File: config.mk
export PLATFORM = asap7
export DESIGN_NAME = sub_serial_flat
export DESIGN_NICKNAME = d
export VERILOG_FILES = /design/src/rtl/sub_serial_if.sv /design/src/rtl/sub_serial.sv /design/src/flat_wrapper.sv
export SDC_FILE = /design/constraint.sdc
export NUM_CORES = 1
export LEC_CHECK = 0
export BUFFER_PORTS_ARGS = -buffer_cell BUFx2_ASAP7_75t_R
export CELL_PAD_IN_SITES_DETAIL_PLACEMENT = 0
export CELL_PAD_IN_SITES_GLOBAL_PLACEMENT = 1
export CORE_AREA = 1.5 1.5 9.3 9.5
export CORNER = TC
export DETAILED_ROUTE_END_ITERATION = 10
export DIE_AREA = 0 0 10.8 11
export PLACE_DENSITY = 0.74
export SYNTH_ARGS = -nofsm -noshare
export SYNTH_HDL_FRONTEND = slang
export SYNTH_SLANG_ARGS = --single-unit
File: constraint.sdc
# times in ps, capacitances in fF
create_clock -name clk -period 210 [get_ports clk]
set_clock_uncertainty 20 [all_clocks]
set_input_delay 31.5 -clock clk [delete_from_list [all_inputs] [get_ports clk]]
set_output_delay 31.5 -clock clk [all_outputs]
set_load 0.5 [all_outputs]
File: src/rtl/sub_serial_if.sv
// Handshake and operand/result bundle for the bit-serial subtractor.
interface sub_serial_if #(
   parameter int unsigned WIDTH = 8
);
   logic             en;
   logic [WIDTH-1:0] a;
   logic [WIDTH-1:0] b;
   logic [WIDTH-1:0] out;
   logic             borrow_out;
   logic             busy;
   logic             done;

   modport master (
      output en, a, b,
      input  out, borrow_out, busy, done
   );

   modport slave (
      input  en, a, b,
      output out, borrow_out, busy, done
   );
endinterface

File: src/rtl/sub_serial.sv
// Bit-serial subtractor: out = a - b, LSB-first over WIDTH cycles, IDLE/SUB/DONE handshake.
// Define SUB_SERIAL_SAT_EN to clamp an underflowing result to zero.
module sub_serial #(
   parameter int unsigned WIDTH = 8,
   parameter int unsigned CW    = $clog2(WIDTH)
) (
   input logic        clk,
   input logic        rst,
   sub_serial_if.slave bus
);

   typedef enum logic [1:0] {
      IDLE   = 2'd0,
      SUB    = 2'd1,
      DONE   = 2'd2,
      UNUSED = 2'd3
   } state_t;

   state_t           state;
   logic [WIDTH-1:0] a_reg;
   logic [WIDTH-1:0] b_reg;
   logic [WIDTH-1:0] out_q;
   logic [CW-1:0]    count;
   logic             borrow;
   logic             borrow_out_q;
   logic             busy_q;
   logic             done_q;

   logic             diff;
   logic             next_borrow;
   logic             last_bit;

   always_comb begin
      diff        = a_reg[0] ^ b_reg[0] ^ borrow;
      next_borrow = (~a_reg[0] & b_reg[0]) | (~a_reg[0] & borrow) | (b_reg[0] & borrow);
      last_bit    = (count == CW'(WIDTH - 1));
   end

   always_ff @(posedge clk or posedge rst) begin
      if (rst) begin
         state        <= IDLE;
         a_reg        <= '0;
         b_reg        <= '0;
         out_q        <= '0;
         count        <= '0;
         borrow       <= 1'b0;
         borrow_out_q <= 1'b0;
         busy_q       <= 1'b0;
         done_q       <= 1'b0;
      end else begin
         case (state)
            IDLE: begin
               if (bus.en) begin
                  a_reg  <= bus.a;
                  b_reg  <= bus.b;
                  out_q  <= '0;
                  borrow <= 1'b0;
                  count  <= '0;
                  state  <= SUB;
                  busy_q <= 1'b1;
               end
            end
            SUB: begin
               out_q  <= {diff, out_q[WIDTH-1:1]};
               a_reg  <= a_reg >> 1;
               b_reg  <= b_reg >> 1;
               borrow <= next_borrow;
               count  <= count + CW'(1);
               if (last_bit) begin
                  state        <= DONE;
                  busy_q       <= 1'b0;
                  done_q       <= 1'b1;
                  borrow_out_q <= next_borrow;
`ifdef SUB_SERIAL_SAT_EN
                  // Later assignment overrides the shift on the final cycle.
                  if (next_borrow)
                     out_q <= '0;
`endif
               end
            end
            DONE: begin
               if (bus.en) begin
                  state  <= IDLE;
                  done_q <= 1'b0;
               end
            end
            default: begin
               state  <= IDLE;
               busy_q <= 1'b0;
               done_q <= 1'b0;
            end
         endcase
      end
   end

   assign bus.out        = out_q;
   assign bus.borrow_out = borrow_out_q;
   assign bus.busy       = busy_q;
   assign bus.done       = done_q;

endmodule
File: src/flat_wrapper.sv
// flat-port wrapper written by rule: the top's interface ports become plain ports
module sub_serial_flat 
#(
   parameter int unsigned WIDTH = 8,
   parameter int unsigned CW    = $clog2(WIDTH)
)
  (clk, rst, bus_en, bus_a, bus_b, bus_out, bus_borrow_out, bus_busy, bus_done);
  sub_serial_if #(.WIDTH(WIDTH)) bus_i ();
  input logic clk;
  input logic rst;
  input wire logic [$bits(bus_i.en)-1:0] bus_en;
  input wire logic [$bits(bus_i.a)-1:0] bus_a;
  input wire logic [$bits(bus_i.b)-1:0] bus_b;
  output wire logic [$bits(bus_i.out)-1:0] bus_out;
  output wire logic [$bits(bus_i.borrow_out)-1:0] bus_borrow_out;
  output wire logic [$bits(bus_i.busy)-1:0] bus_busy;
  output wire logic [$bits(bus_i.done)-1:0] bus_done;
  assign bus_i.en = bus_en;
  assign bus_i.a = bus_a;
  assign bus_i.b = bus_b;
  assign bus_out = bus_i.out;
  assign bus_borrow_out = bus_i.borrow_out;
  assign bus_busy = bus_i.busy;
  assign bus_done = bus_i.done;
  sub_serial #(.WIDTH(WIDTH), .CW(CW)) u_core (.clk(clk), .rst(rst), .bus(bus_i));
endmodule
File: asap7_excerpts/config.mk
# From asap7/config.mk (excerpt)
# A value set with ?= is a default, which the design's own settings replace.
export DONT_USE_CELLS          = *x1p*_ASAP7* *xp*_ASAP7*
export DONT_USE_CELLS          += SDF* ICG*
export IO_PLACER_H             ?= M4
export IO_PLACER_V             ?= M5
export PLACE_DENSITY ?= 0.60
export MIN_ROUTING_LAYER       ?= M2
export MIN_CLK_ROUTING_LAYER   ?= M4
export MAX_ROUTING_LAYER       ?= M7
File: asap7_excerpts/tech.lef
# From asap7/lef/asap7_tech_1x_201209.lef (excerpt)
LAYER M1
  TYPE ROUTING ;
  DIRECTION VERTICAL ;
  PITCH 0.036 ;
  WIDTH 0.018 ;
END M1
LAYER M2
  TYPE ROUTING ;
  DIRECTION HORIZONTAL ;
  WIDTH 0.018 ;
  PITCH 0.045 0.036 ;
END M2
LAYER M3
  TYPE ROUTING ;
  DIRECTION VERTICAL ;
  PITCH 0.036 ;
  WIDTH 0.018 ;
END M3
LAYER M4
  TYPE ROUTING ;
  DIRECTION HORIZONTAL ;
  PITCH 0.048 ;
  WIDTH 0.024 ;
END M4
LAYER M5
  TYPE ROUTING ;
  DIRECTION VERTICAL ;
  PITCH 0.048 ;
  WIDTH 0.024 ;
END M5
LAYER M6
  TYPE ROUTING ;
  DIRECTION HORIZONTAL ;
  PITCH 0.064 ;
  WIDTH 0.032 ;
END M6
LAYER M7
  TYPE ROUTING ;
  DIRECTION VERTICAL ;
  PITCH 0.064 ;
  WIDTH 0.032 ;
  TYPE ROUTING ;
  DIRECTION VERTICAL ;
END M7
# From asap7/lef/asap7sc7p5t_28_R_1x_220121a.lef (excerpt)
SITE asap7sc7p5t
  CLASS CORE ;
  SIZE 0.054 BY 0.270 ;
END asap7sc7p5t
File: asap7_excerpts/setRC.tcl
# From asap7/setRC.tcl (excerpt)
# kohm/um and fF/um, for estimates until the routed wires are extracted.
set_layer_rc -layer M2 -resistance 4.62311E-02 -capacitance 1.84542E-01
set_layer_rc -layer M3 -resistance 3.63251E-02 -capacitance 1.53955E-01
set_layer_rc -layer M4 -resistance 2.03083E-02 -capacitance 1.89434E-01
set_layer_rc -layer M5 -resistance 1.93005E-02 -capacitance 1.71593E-01
set_layer_rc -layer M6 -resistance 1.18619E-02 -capacitance 1.76146E-01
set_layer_rc -layer M7 -resistance 1.25311E-02 -capacitance 1.47030E-01
set_wire_rc -signal -resistance 3.23151E-02 -capacitance 1.73323E-01
set_wire_rc -clock -resistance 5.13971E-02 -capacitance 1.44549E-01
File: asap7_excerpts/cells.lib
/* An excerpt, not the whole library; the values are those that the flow read. It holds, for a
   selection of cell families, the type with the most total area after synthesis of the first run.
   Some cells of the worst setup path after layout of the first run are included. Some of that
   path's arcs have their delay table, in full. Where several tables fit an arc's edges, the slowest
   sets its delay; tables that set no delay on this path are left out. All files have the units and
   conditions of the first. Everything else is left out. */
/* asap7/lib/NLDM/asap7sc7p5t_AO_RVT_TT_nldm_211120.lib.gz */
library (asap7sc7p5t_AO_RVT_TT_nldm_211120) {
  delay_model : table_lookup;
  capacitive_load_unit (1,ff);
  leakage_power_unit : "1pW";
  time_unit : "1ps";
  voltage_unit : "1V";
  nom_temperature : 25;
  nom_voltage : 0.7;
  operating_conditions (PVT_0P7V_25C) {
    process : 1;
    temperature : 25;
    voltage : 0.7;
  }
  lu_table_template (delay_template_7x7_x1) {
    variable_1 : input_net_transition;
    variable_2 : total_output_net_capacitance;
  }
  cell (AOI21x1_ASAP7_75t_R) {
    area : 0.11664;
    leakage_power () {
      value : 126.959;
    }
    pin (Y) {
      direction : output;
      function : "(!A1 * !B) + (!A2 * !B)";
      timing () {
        related_pin : "B";
        timing_sense : negative_unate;
        timing_type : combinational;
        when : "(A1 * !A2)";
        cell_rise (delay_template_7x7_x1) {
          index_1 ("5, 10, 20, 40, 80, 160, 320");
          index_2 ("0.36, 0.72, 1.44, 2.88, 5.76, 11.52, 23.04");
          values ( \
            "8.80199, 10.2761, 13.1697, 18.8431, 30.0584, 52.3643, 96.8933", \
            "10.3047, 11.7541, 14.7002, 20.4118, 31.6265, 53.9589, 98.4339", \
            "13.0771, 14.8806, 17.9231, 23.5692, 34.8207, 57.2122, 101.641", \
            "16.8376, 19.17, 23.2923, 30.0869, 41.5055, 63.7484, 108.211", \
            "21.7051, 24.8988, 30.3837, 39.5375, 54.1464, 77.5279, 121.396", \
            "28.1571, 32.4026, 39.7459, 52.1511, 71.3536, 102.296, 149.052", \
            "36.7224, 42.3474, 52.0501, 68.4358, 94.4841, 135.466, 197.9" \
          );
        }
      }
    }
    pin (A1) {
      direction : input;
      capacitance : 1.11252;
    }
    pin (A2) {
      direction : input;
      capacitance : 0.963289;
    }
    pin (B) {
      direction : input;
      capacitance : 1.13437;
    }
  }
}
/* asap7/lib/NLDM/asap7sc7p5t_INVBUF_RVT_TT_nldm_220122.lib.gz */
library (asap7sc7p5t_INVBUF_RVT_TT_nldm_211120) {
  cell (INVx1_ASAP7_75t_R) {
    area : 0.04374;
    leakage_power () {
      value : 51.1588;
    }
    pin (Y) {
      direction : output;
      function : "!A";
    }
    pin (A) {
      direction : input;
      capacitance : 0.619928;
    }
  }
}
/* asap7/lib/NLDM/asap7sc7p5t_OA_RVT_TT_nldm_211120.lib.gz */
library (asap7sc7p5t_OA_RVT_TT_nldm_211120) {
  lu_table_template (delay_template_7x7_x1) {
    variable_1 : input_net_transition;
    variable_2 : total_output_net_capacitance;
  }
  cell (OA211x2_ASAP7_75t_R) {
    area : 0.11664;
    leakage_power () {
      value : 158.446;
    }
    pin (Y) {
      direction : output;
      function : "(A1 * B * C) + (A2 * B * C)";
      timing () {
        related_pin : "C";
        timing_sense : positive_unate;
        timing_type : combinational;
        when : "(A1 * A2 * B)";
        cell_fall (delay_template_7x7_x1) {
          index_1 ("5, 10, 20, 40, 80, 160, 320");
          index_2 ("1.44, 2.88, 5.76, 11.52, 23.04, 46.08, 92.16");
          values ( \
            "37.0058, 41.0607, 47.5157, 58.1901, 77.7215, 115.512, 190.652", \
            "38.6479, 42.7264, 49.1665, 59.8445, 79.4002, 117.215, 192.336", \
            "42.104, 46.1781, 52.5883, 63.3702, 82.926, 120.724, 195.861", \
            "49.774, 53.8421, 60.2916, 71.0875, 90.6308, 128.458, 203.58", \
            "64.0913, 68.2256, 74.6866, 85.4773, 104.973, 142.811, 217.838", \
            "86.499, 91.0953, 98.195, 109.334, 129.061, 166.855, 241.953", \
            "118.42, 123.889, 131.769, 143.737, 163.894, 201.632, 276.585" \
          );
        }
      }
    }
    pin (A1) {
      direction : input;
      capacitance : 0.488092;
    }
    pin (A2) {
      direction : input;
      capacitance : 0.516908;
    }
    pin (B) {
      direction : input;
      capacitance : 0.393812;
    }
    pin (C) {
      direction : input;
      capacitance : 0.404454;
    }
  }
}
/* asap7/lib/NLDM/asap7sc7p5t_SEQ_RVT_TT_nldm_220123.lib */
library (asap7sc7p5t_SEQ_RVT_TT_nldm_220123) {
  lu_table_template (delay_template_7x7) {
    variable_1 : input_net_transition;
    variable_2 : total_output_net_capacitance;
  }
  cell (DFFASRHQNx1_ASAP7_75t_R) {
    area : 0.37908;
    leakage_power () {
      value : 288.555;
    }
    pin (QN) {
      direction : output;
      function : "IQN";
      timing () {
        related_pin : "CLK";
        timing_sense : non_unate;
        timing_type : rising_edge;
        cell_rise (delay_template_7x7) {
          index_1 ("5, 10, 20, 40, 80, 160, 320");
          index_2 ("0.72, 1.44, 2.88, 5.76, 11.52, 23.04, 46.08");
          values ( \
            "51.286, 56.4726, 65.0016, 79.1087, 103.387, 149.391, 240.437", \
            "53.0107, 58.1956, 66.7304, 80.8384, 105.117, 151.12, 242.151", \
            "56.3661, 61.5683, 70.0939, 84.197, 108.496, 154.343, 245.679", \
            "61.9452, 67.1315, 75.668, 89.7751, 114.05, 160.054, 251.087", \
            "69.8395, 75.034, 83.5705, 97.6775, 121.97, 167.944, 259.157", \
            "80.5917, 85.7686, 94.3048, 108.414, 132.658, 178.637, 269.669", \
            "94.6007, 99.7828, 108.309, 122.414, 146.703, 192.672, 283.54" \
          );
        }
      }
    }
    pin (CLK) {
      direction : input;
      capacitance : 0.462899;
    }
    pin (D) {
      direction : input;
      capacitance : 0.561679;
    }
    pin (RESETN) {
      direction : input;
      capacitance : 0.73979;
    }
    pin (SETN) {
      direction : input;
      capacitance : 1.07945;
    }
    ff (IQN,IQNN) {
      clear : "!SETN";
      clocked_on : "CLK";
      next_state : "!D";
      preset : "!RESETN";
    }
  }
}
The excerpt's cells in the synthesized netlist of the first run
Cells by type: DFFASRHQNx1 (count 33, total area 12.510 µm²); AOI21x1 (count 15, total area 1.750 µm²); OA211x2 (count 14, total area 1.633 µm²); INVx1 (count 31, total area 1.356 µm²); types not in the excerpt (22) (count 63, total area 6.357 µm²); all cells (count 156, total area 23.605 µm²).

Worst setup path after layout of the first run, arc by arc
With extracted wires. A load is pins plus wire; the timer also models wire resistance, so a delay can differ from the table's value at that load.

Path type: reg2reg. Clock arrival at the launching flip-flop: 51.7 ps.

Arcs: DFFASRHQNx1 (pins CLK -> QN, edges rise -> rise, input wire delay 0.0 ps, input transition 32.2 ps, fanout 4, load 4.59 fF, arc delay 81.7 ps); INVx4 (pins A -> Y, edges rise -> fall, input wire delay 0.4 ps, input transition 55.7 ps, fanout 3, load 3.45 fF, arc delay 15.1 ps); BUFx6f (pins A -> Y, edges fall -> fall, input wire delay 0.4 ps, input transition 18.0 ps, fanout 7, load 5.56 fF, arc delay 22.1 ps); OR3x1 (pins A -> Y, edges fall -> fall, input wire delay 1.1 ps, input transition 12.2 ps, fanout 1, load 0.55 fF, arc delay 26.6 ps); OA211x2 (pins C -> Y, edges fall -> fall, input wire delay 0.1 ps, input transition 10.9 ps, fanout 1, load 1.20 fF, arc delay 38.3 ps); AOI21x1 (pins B -> Y, edges fall -> rise, input wire delay 0.1 ps, input transition 14.4 ps, fanout 1, load 0.64 fF, arc delay 12.8 ps).

Arrival: 250.3 ps. Data required time: 222.5 ps. Path slack: -27.8 ps.

==> results of run 1 <==
## per-layer routing
layer | routed length [um] | global-route usage | vias up
M3 | 227 | 0.09308 | 116
M2 | 195 | 0.1264 | 998
M7 | 0 | 0 | -
M6 | 0 | 0 | 0
M5 | 15 | 0.01729 | 0
M1 | - | - | 706
M4 | 48 | 0.02019 | 15
## layout by cell type, fill, tap and decap left out, drive strengths merged
cell type and n:
BUF 80, DFFASRHQN 33, AO22 2, OR4 1, INV 34, AND2 2
TIEHI 33, OA211 14, NOR2 1, OAI21 4, AO32 8, NAND2 2
AO21 6, OA21 7, OR2 1, OAI22 1, FA 1, AOI21 15
OR3 14, AND3 2
## metrics by stage
stage | setup WS (ps) | hold WS (ps) | instances
global route | -34.73 | 4.154 | 319
CTS | -24.90 | 6.026 | 315
floorplan | -33.85 | 18.24 | 188
detailed placement | -27.60 | 35.50 | 283
global placement | -26.18 | 34.87 | 283
finish | -27.80 | 6.627 | 319
## cells by family after synthesis
family | synth area share
buffers and inverters | 0.1062
other | 0.001853
and+or+nand+nor | 0.08462
AOI/OAI and AO/OA | 0.2687
adders and majority gates | 0.008647
DFF | 0.5300
## area by class of cell
type                            instances  share of cell area
Multi-Input combinational cell         81              0.2742
Clock inverter                          1            0.002194
Inverter                               33             0.04563
Sequential cell                        33              0.3765
Timing Repair Buffer                   73              0.1887
Clock buffer                            7             0.01843
Tap cell                               58             0.05090
Tie cell                               33             0.04344
## how the worst max path moves through the flow
stage | start | end | slack [ps] | cells past startpoint
finish | u_core.state[1] | u_core.a_reg[2] | -28 | 5
global route | u_core.state[1] | u_core.a_reg[0] | -35 | 5
CTS | u_core.state[1] | u_core.b_reg[6] | -25 | 5
detailed placement | u_core.state[0] | u_core.b_reg[5] | -28 | 4
global placement | u_core.state[0] | u_core.b_reg[5] | -26 | 4
floorplan | u_core.state[1] | u_core.a_reg[2] | -34 | 5
## report_power, final
group | internal, W | switching (W)
clock | 0.0000467 | 0.0000632
sequential | 0.000308 | 0.0000602
combinational | 0.000335 | 0.000266
total | 0.000689 | 0.000389
## timing repair
| item | CTS | global route |
|---|---|---|
| cloned | 2 | 0 |
| hold endpoints to repair | 49 | 0 |
| setup buffers | 3 | 6 |
| endpoints found under the setup margin | 31 | 34 |
| pin swaps | 10 | 13 |
| hold buffers | 19 | 0 |
| gates resized for setup | 10 | 9 |
## tightest hold or removal path, stage by stage
cell and delay (ps):
BUFx2 15, BUFx2 17, BUFx2 17, AO22x2 18
==> results.py, run 1 <==
metrics = {
    "outcome": {
        "status": "complete, but fails checks",
        "violations": "negative setup slack",
    },
    "yosys": {
        "yosys-top-cells-count": "DFFASRHQNx1, INVx1, AOI21x1",
        "synth_cells": 156,
        "seq_area_frac_synth": 0.5300,
        "synth.avg_cell_area_um2": 0.1513,
        "synth_area_leader_cell": "DFFASRHQNx1",
        "async_flop_share": 1.000,
        "ys_ff_latch": 33,
        "yosysMostFrequentCell": "DFFASRHQNx1",
        "yosysWarnings": 1,
        "synth_area_leaders": "DFFASRHQNx1, AOI21x1, OA211x2",
        "synth_ff_type": "DFFASRHQNx1",
        "synth_cell_types": 26,
        "syn_area_um2": 23.61,
        "synth.top_cell.area_share": 0.5300,
    },
    "global_routing": {
        "grt_start_max_net_pins": 34,
        "overflow": 0,
        "grt_pass1_vias": 1727,
        "grt_pass1_wl_um": 798,
        "grtUsageTotal": 0.05213,
    },
    "clock_network": {
        "cts_inserted_buffers": 5,
        "cts_sinks": 33,
        "clockBufferDepth": 2,
        "cts-root-buf": "BUFx2",
        "cts_tree": "built",
        "insertion_delay_ps": 52,
        "clkTransAtPathRegs_ps": 33,
        "htreeDepth": 2,
    },
    "job": {
        "drv_cap": 0,
    },
    "sta": {
        "worst_pin_slew_ps": 98.04,
        "finalSetupTns_ps": -511.4,
        "setup_violations": 32,
        "drv_slew": 0,
        "min_period_ps": 237.8,
        "fin_ws_ps": -27.80,
        "grt_setup_unrepaired": "yes",
        "fin_crit_sh": 1.132,
        "max_clock_freq_mhz": 4205,
        "hold_viol": 0,
        "maxSlewHeadroom": 0.6936,
    },
    "floorplan": {
        "die_h_um": 11,
        "core_um2": 60.89,
        "dieWidth_um": 10.80,
        "pin_count": 30,
        "dieArea_um2": 118.8,
        "start_util": 0.3877,
        "row_count": 29,
    },
    "pwr": {
        "vdd_drop_max_v": 0.006121,
        "power_w": 0.001079,
        "p_leak_nw": 23.23,
        "p_per_area_mw_per_mm2": 32460,
    },
    "placed_design": {
        "finalWeightedCongestion": 0.5031,
        "portBuffers": 29,
        "placed_area_um2": 29.55,
        "dp_hpwl_um": 326,
    },
    "setup_path": {
        "crit_type": "reg2reg",
        "slowest_delay_ps": 82,
        "cpMaxStageDelayCell": "DFFASRHQNx1",
        "regToRegStartpoint": "u_core.state[1]",
        "critical_path.top_delay_family": "flip-flops",
        "start_kind": "flop",
        "rr_worst_depth": 5,
        "worstPathMaxFanout": 7,
        "worstPathRequired_ps": 222,
        "crit_chain": "INVx4 > BUFx6f > OR3x1 > OA211x2 > AOI21x1",
        "rrSetupSlack_ps": -28,
        "r2r-end": "u_core.a_reg[2]",
        "arrival_ps": 250,
        "path_buf_inv": 2,
        "endpoint_kind": "flop",
    },
    "final_layout": {
        "synthToLayoutAreaGrowth_pct": 40.77,
        "nNetsFinal": 280,
        "final_area_um2": 33.23,
        "final_util": 0.5457,
        "seq_area_um2": 12.51,
        "drive_gt1_frac": 0.4406,
        "fill_cells": 313,
        "antenna_cells": 0,
        "multi_input_area_um2": 9.113,
    },
    "min_path": {
        "min_from": "bus_a[7]",
        "hold-path-cell-count": 4,
        "hold_path_class": "in2reg",
        "hold_end": "u_core.a_reg[7]",
    },
    "routing": {
        "drt_wl_total_um": 486,
        "via_count": 1835,
        "drt_iter0_drc": 43,
        "dr.pass1.iters": 3,
        "routed_via_density": 5.752,
        "wl_per_cell_um": 1.524,
        "drc_errors": 0,
        "ant_nets": 0,
    },
}
Note: power is estimated with default switching activity, not from simulation.
==> run 2: changes to the inputs <==
--- a/config.mk
+++ b/config.mk
@@ -12,7 +12,7 @@
 export CORNER = TC
 export DETAILED_ROUTE_END_ITERATION = 10
 export DIE_AREA = 0 0 10.8 11
-export PLACE_DENSITY = 0.74
+export PLACE_DENSITY = 0.72
 export SYNTH_ARGS = -nofsm -noshare
 export SYNTH_HDL_FRONTEND = slang
 export SYNTH_SLANG_ARGS = --single-unit
==> constraint.sdc (replaced) <==
# times in ps, capacitances in fF
create_clock -name clk -period 260 [get_ports clk]
set_clock_uncertainty 20 [all_clocks]
set_input_delay 39 -clock clk [delete_from_list [all_inputs] [get_ports clk]]
set_output_delay 39 -clock clk [all_outputs]
set_load 0.5 [all_outputs]
==> run 2 against run 1 <==
Compared with the run above:
- the flow now finishes without violations
- wire length fell by 8.2%
- power fell by 26%
- count of clock-buffer cells in the layout fell by 1
- sequential cell count did not move
- design area fell by 7.0%
- fmax fell by 4.6%
- critical path type unchanged
- largest power group unchanged
==> results.py, run 2 (same netlist as run 1, synthesis figures left out) <==
metrics = {
    "final_layout": {
        "synthToLayoutAreaGrowth_pct": 30.95,
        "final_cells": 302,
        "nNetsFinal": 263,
        "antenna_cells": 0,
        "drive_gt1_frac": 0.3730,
        "final_common_cell": "BUFx2",
        "final_cell_mix": "BUFx2, DFFASRHQNx1, TIEHIx1, INVx1, AOI21x1",
        "final_util": 0.5077,
    },
    "routing": {
        "wl_m3_um": 208,
        "top_layer": "M5",
        "drc_errors": 0,
        "drt_wl_total_um": 446,
        "dr.pass1.iters": 2,
        "wl_per_cell_um": 1.477,
        "m4_length_um": 48,
        "ant_nets": 0,
        "routed_via_density": 5.775,
        "wirelength_m2_um": 173,
        "drt_iter0_drc": 26,
        "via_count": 1744,
    },
    "sta": {
        "holdWs_ps": 2.412,
        "hold_viol": 0,
        "maxSlewHeadroom": 0.6823,
        "grt_setup_unrepaired": "no",
        "setup_violations": 0,
        "drv_slew": 0,
        "finalSetupTns_ps": 0,
        "fin_ws_ps": 10.85,
        "min_period_ps": 249.1,
        "worst_pin_slew_ps": 101.6,
        "fin_crit_sh": 0.9583,
        "max_clock_freq_mhz": 4014,
    },
    "setup_path": {
        "start_kind": "flop",
        "worstPathMaxFanout": 20,
        "endpoint_kind": "flop",
        "crit_type": "reg2reg",
        "rr_worst_depth": 4,
        "arrival_ps": 263,
        "worstPathRequired_ps": 273,
    },
    "placed_design": {
        "dp_hpwl_um": 324.4,
        "finalWeightedCongestion": 0.5097,
        "portBuffers": 29,
        "numPlacedInstances": 276,
        "pre_cts_ws_ps": 10.74,
    },
    "pwr": {
        "power.internal_w": 0.0005019,
        "power_switching_w": 0.0002936,
        "p_leak_nw": 19.18,
        "p_per_area_mw_per_mm2": 25740,
        "seq_power_share": 0.372,
        "p_clk_frac": 0.116,
        "power.share.switching": 0.3691,
        "pwr-share-comb": 0.512,
        "vdd_drop_max_v": 0.004861,
    },
    "floorplan": {
        "row_count": 29,
        "dieWidth_um": 10.80,
        "pin_count": 30,
        "start_util": 0.3877,
        "dieArea_um2": 118.8,
        "die_h_um": 11,
        "core_um2": 60.89,
    },
    "clock_network": {
        "htreeDepth": 2,
        "cts_inserted_buffers": 5,
        "insertion_delay_ps": 52,
        "cts-root-buf": "BUFx2",
        "cts_tree": "built",
        "cts_sinks": 33,
        "clockBufferDepth": 2,
        "clkTransAtPathRegs_ps": 32,
        "cts.repair.resized": 0,
    },
    "job": {
        "drv_cap": 0,
    },
    "global_routing": {
        "grt_pass1_vias": 1622,
        "grtUsageTotal": 0.04731,
        "grt_pass1_wl_um": 721,
        "overflow": 0,
        "grt_start_max_net_pins": 34,
    },
    "min_path": {
        "hold_path_class": "in2reg",
        "hold-path-cell-count": 4,
    },
    "outcome": {
        "status": "finished, final reports clean",
    },
}
[run 2: cell types whose count changed in the layout (fill, tap and decap cells not counted), sizes merged]
cell,delta
OA21,-1
BUF,-16
AND2,-1
INV,+1
[run 2: path summary, 6_finish.rpt]
path | from | endpoint | slack (ps)
hold / removal | bus_a[0] | u_core.a_reg[0] | 2
setup / recovery | u_core.state[0] | u_core.b_reg[1] | 11
setup reg to reg | u_core.state[0] | u_core.b_reg[1] | 11
hold reg to reg | u_core.b_reg[5] | u_core.b_reg[5] | 35
max in group asynchronous | rst | u_core.state[1] | 173
min in group asynchronous | rst | u_core.bus.done | 13
[run 2: worst max-delay path: stages (launching register included)]
cell and delay, ps:
DFFASRHQNx1 77, BUFx6f 31, AO21x2 52, BUFx6f 37
AOI21x1 13
[run 2: power groups by stage]
stage | registers [W] | clock network, W | logic [W]
2_1_floorplan | 0.000296 | 0 | 0.000345
3_3_place_gp | 0.000301 | 0 | 0.000404
3_5_place_dp | 0.000302 | 0 | 0.000407
4_1_cts | 0.000296 | 0.0000937 | 0.000410
5_1_grt | 0.000301 | 0.0000983 | 0.000433
6_report | 0.000296 | 0.0000920 | 0.000407
[run 2: stage by stage]
| step | area [um^2] | power, W |
|---|---|---|
| 2_1_floorplan | 25.00 | 0.0006405 |
| 3_3_place_gp | 28.88 | 0.0007051 |
| 3_5_place_dp | 28.88 | 0.0007083 |
| 4_1_cts | 30.40 | 0.0007997 |
| 5_1_grt | 30.91 | 0.0008315 |
| 6_report | 30.91 | 0.0007955 |
[run 2: area by class of cell]
class	count	area, um^2
Clock buffer	6	0.5686
Clock inverter	2	0.1458
Fill cell	343	29.98
Inverter	33	1.502
Multi-Input combinational cell	79	8.544
Sequential cell	33	12.51
Tap cell	58	1.691
Tie cell	33	1.443
Timing Repair Buffer	58	4.505
[run 2: per-layer routing]
metal | global-route usage | vias to the layer above
M5 | 0.01487 | 0
M3 | 0.09103 | 107
M2 | 0.1042 | 952
M6 | 0 | 0
M4 | 0.02158 | 16
M7 | 0 | -
M1 | - | 669
[run 2: timing repair]
action,4_1_cts,5_1_grt
hold buffers,11,7
setup endpoints to repair,0,0
hold endpoints to repair,41,7
setup buffers,0,0
==> run 3: changes to the inputs <==
==> config.mk (replaced) <==
export PLATFORM = asap7
export DESIGN_NAME = sub_serial_flat
export DESIGN_NICKNAME = d
export VERILOG_FILES = /design/src/rtl/sub_serial_if.sv /design/src/rtl/sub_serial.sv /design/src/flat_wrapper.sv
export SDC_FILE = /design/constraint.sdc
export NUM_CORES = 1
export LEC_CHECK = 0
export CELL_PAD_IN_SITES_DETAIL_PLACEMENT = 0
export CELL_PAD_IN_SITES_GLOBAL_PLACEMENT = 1
export CORE_AREA = 1.5 1.5 9.9 10.1
export CORNER = TC
export DETAILED_ROUTE_END_ITERATION = 10
export DIE_AREA = 0 0 11.4 11.6
export DONT_BUFFER_PORTS = 1
export PLACE_DENSITY = 0.59
export SYNTH_ARGS = -nofsm -noshare
export SYNTH_HDL_FRONTEND = slang
export SYNTH_SLANG_ARGS = --single-unit
==> constraint.sdc (replaced) <==
# times in ps, capacitances in fF
create_clock -name clk -period 240 [get_ports clk]
set_clock_uncertainty 20 [all_clocks]
set_input_delay 36 -clock clk [delete_from_list [all_inputs] [get_ports clk]]
set_output_delay 36 -clock clk [all_outputs]
set_load 0.5 [all_outputs]
==> run 3 against run 2 <==
Compared with the run above:
- via count up 3.2%
- final cell count grew 0.99%
- wire length rose by 17%
- critical path type unchanged
- largest cell class unchanged
- largest power group unchanged
==> results.py, run 3 (same netlist as run 1, synthesis figures left out) <==
metrics = {
    "floorplan": {
        "die_h_um": 11.60,
        "pin_count": 30,
        "dieWidth_um": 11.40,
        "dieArea_um2": 132.2,
        "core_um2": 70.06,
        "row_count": 31,
        "start_util": 0.3369,
    },
    "sta": {
        "fin_ws_ps": 0.7148,
        "hold_viol": 0,
        "setup_violations": 0,
        "min_period_ps": 239.3,
        "finalSetupTns_ps": 0,
        "maxSlewHeadroom": 0.6797,
        "drv_slew": 0,
        "fin_crit_sh": 0.9970,
        "max_clock_freq_mhz": 4179,
        "worst_pin_slew_ps": 102.5,
        "grt_setup_unrepaired": "yes",
    },
    "setup_path": {
        "crit_type": "reg2reg",
        "cp.depth": 6,
        "rrSetupSlack_ps": 0.7,
        "endpoint_kind": "flop",
        "start_kind": "flop",
        "arrival_ps": 253,
        "rr_worst_depth": 6,
        "r2r-end": "u_core.b_reg[4]",
        "worstPathMaxFanout": 13,
        "slowest_delay_ps": 67,
        "crit_chain": "BUFx6f > INVx5 > BUFx12f > OR3x1 > OA211x2 > AOI21x1",
        "path_buf_inv": 3,
        "cpMaxStageDelayCell": "DFFASRHQNx1",
        "worstPathRequired_ps": 254,
        "cp-endpoint": "u_core.b_reg[4]",
        "critPathLaunch": "u_core.state[1]",
        "regToRegStartpoint": "u_core.state[1]",
        "critical_path.top_delay_family": "flip-flops",
    },
    "final_layout": {
        "nNetsFinal": 263,
        "final_util": 0.4510,
        "drive_gt1_frac": 0.3745,
        "antenna_cells": 0,
        "final_common_cell": "BUFx2",
        "synthToLayoutAreaGrowth_pct": 33.85,
        "final_cell_mix": "BUFx2, DFFASRHQNx1, TIEHIx1, INVx1",
        "final_area_um2": 31.59,
    },
    "min_path": {
        "hold_path_class": "in2reg",
    },
    "routing": {
        "dr.pass1.iters": 2,
        "wl_per_cell_um": 1.708,
        "drc_errors": 0,
        "ant_nets": 0,
        "routed_via_density": 5.902,
        "drt_iter0_drc": 18,
        "via_count": 1800,
        "drt_wl_total_um": 521,
    },
    "clock_network": {
        "cts_inserted_buffers": 5,
        "clockBufferDepth": 2,
        "cts_sinks": 33,
        "clkTransAtPathRegs_ps": 29,
        "cts-root-buf": "BUFx2",
        "cts_tree": "built",
        "htreeDepth": 2,
        "insertion_delay_ps": 51,
    },
    "pwr": {
        "p_leak_nw": 21.05,
        "p_per_area_mw_per_mm2": 28200,
        "vdd_drop_max_v": 0.004753,
        "power_w": 0.0008910,
    },
    "placed_design": {
        "portBuffers": 0,
        "dp_hpwl_um": 354.5,
        "placed_area_um2": 27.12,
        "pre_cts_ws_ps": -3.803,
        "finalWeightedCongestion": 0.5193,
    },
    "global_routing": {
        "grt_start_max_net_pins": 34,
        "grt_pass1_vias": 1760,
        "overflow": 0,
        "grt_pass1_wl_um": 837,
        "grtUsageTotal": 0.04814,
    },
    "job": {
        "drv_cap": 0,
    },
    "outcome": {
        "status": "finished, final reports clean",
    },
}
==> run 3: metrics by stage <==
stage | hold slack [ps] | std cells
finish | 2.844 | 305
global route | 0.8889 | 305
CTS | 0.2913 | 296
detailed placement | 24.08 | 253
global placement | 23.54 | 253
floorplan | 22.74 | 188
==> run 3: worst min path at each step <==
stage | start | end | slack (ps) | cells past startpoint
after floorplan | bus_a[7] | u_core.a_reg[7] | 23 | 1
after global placement | bus_a[7] | u_core.a_reg[7] | 24 | 1
after detailed placement | bus_a[7] | u_core.a_reg[7] | 24 | 1
after CTS | bus_a[5] | u_core.a_reg[5] | 0.3 | 4
after global routing | bus_a[0] | u_core.a_reg[0] | 0.9 | 4
final | bus_a[0] | u_core.a_reg[0] | 3 | 4
==> run 3: timing repair <==
item,in CTS,in global routing
resized for setup,6,3
hold buffers,32,3
gates cloned,1,1
endpoints found under the hold margin,52,3
setup endpoints to repair,11,16
setup buffers,3,5
pin swaps,2,10
==> run 3: where the power goes <==
part | total [W] | internal [W] | switching (W)
registers | 0.000324 | 0.000269 | 0.0000543
logic | 0.000476 | 0.000254 | 0.000222
clock network | 0.0000911 | 0.0000392 | 0.0000519
total | 0.000891 | 0.000563 | 0.000328
==> run 3: layout make-up <==
cell class / count / area [um^2]
Inverter: 33 / 1.516
Clock buffer: 7 / 0.6124
Multi-Input combinational cell: 81 / 8.850
Timing Repair Buffer: 56 / 4.855
Fill cell: 382 / 38.46
Tap cell: 62 / 1.808
Tie cell: 33 / 1.443
Sequential cell: 33 / 12.51
==> run 3: layer usage <==
layer	part of all wire	vias to the layer above	wire (um)	track usage
M4	0.084	20	44	0.02380
M2	0.39	1026	204	0.09701
M6	0	0	0	0
M5	0.040	0	21	0.01574
M1	-	671	-	-
M7	0	-	0	0
M3	0.48	83	251	0.09812
==> run 3: tightest hold or removal path, stage by stage <==
cell and delay [ps]:
BUFx2 15, INVx1 7, OA211x2 26, AOI21x1 8
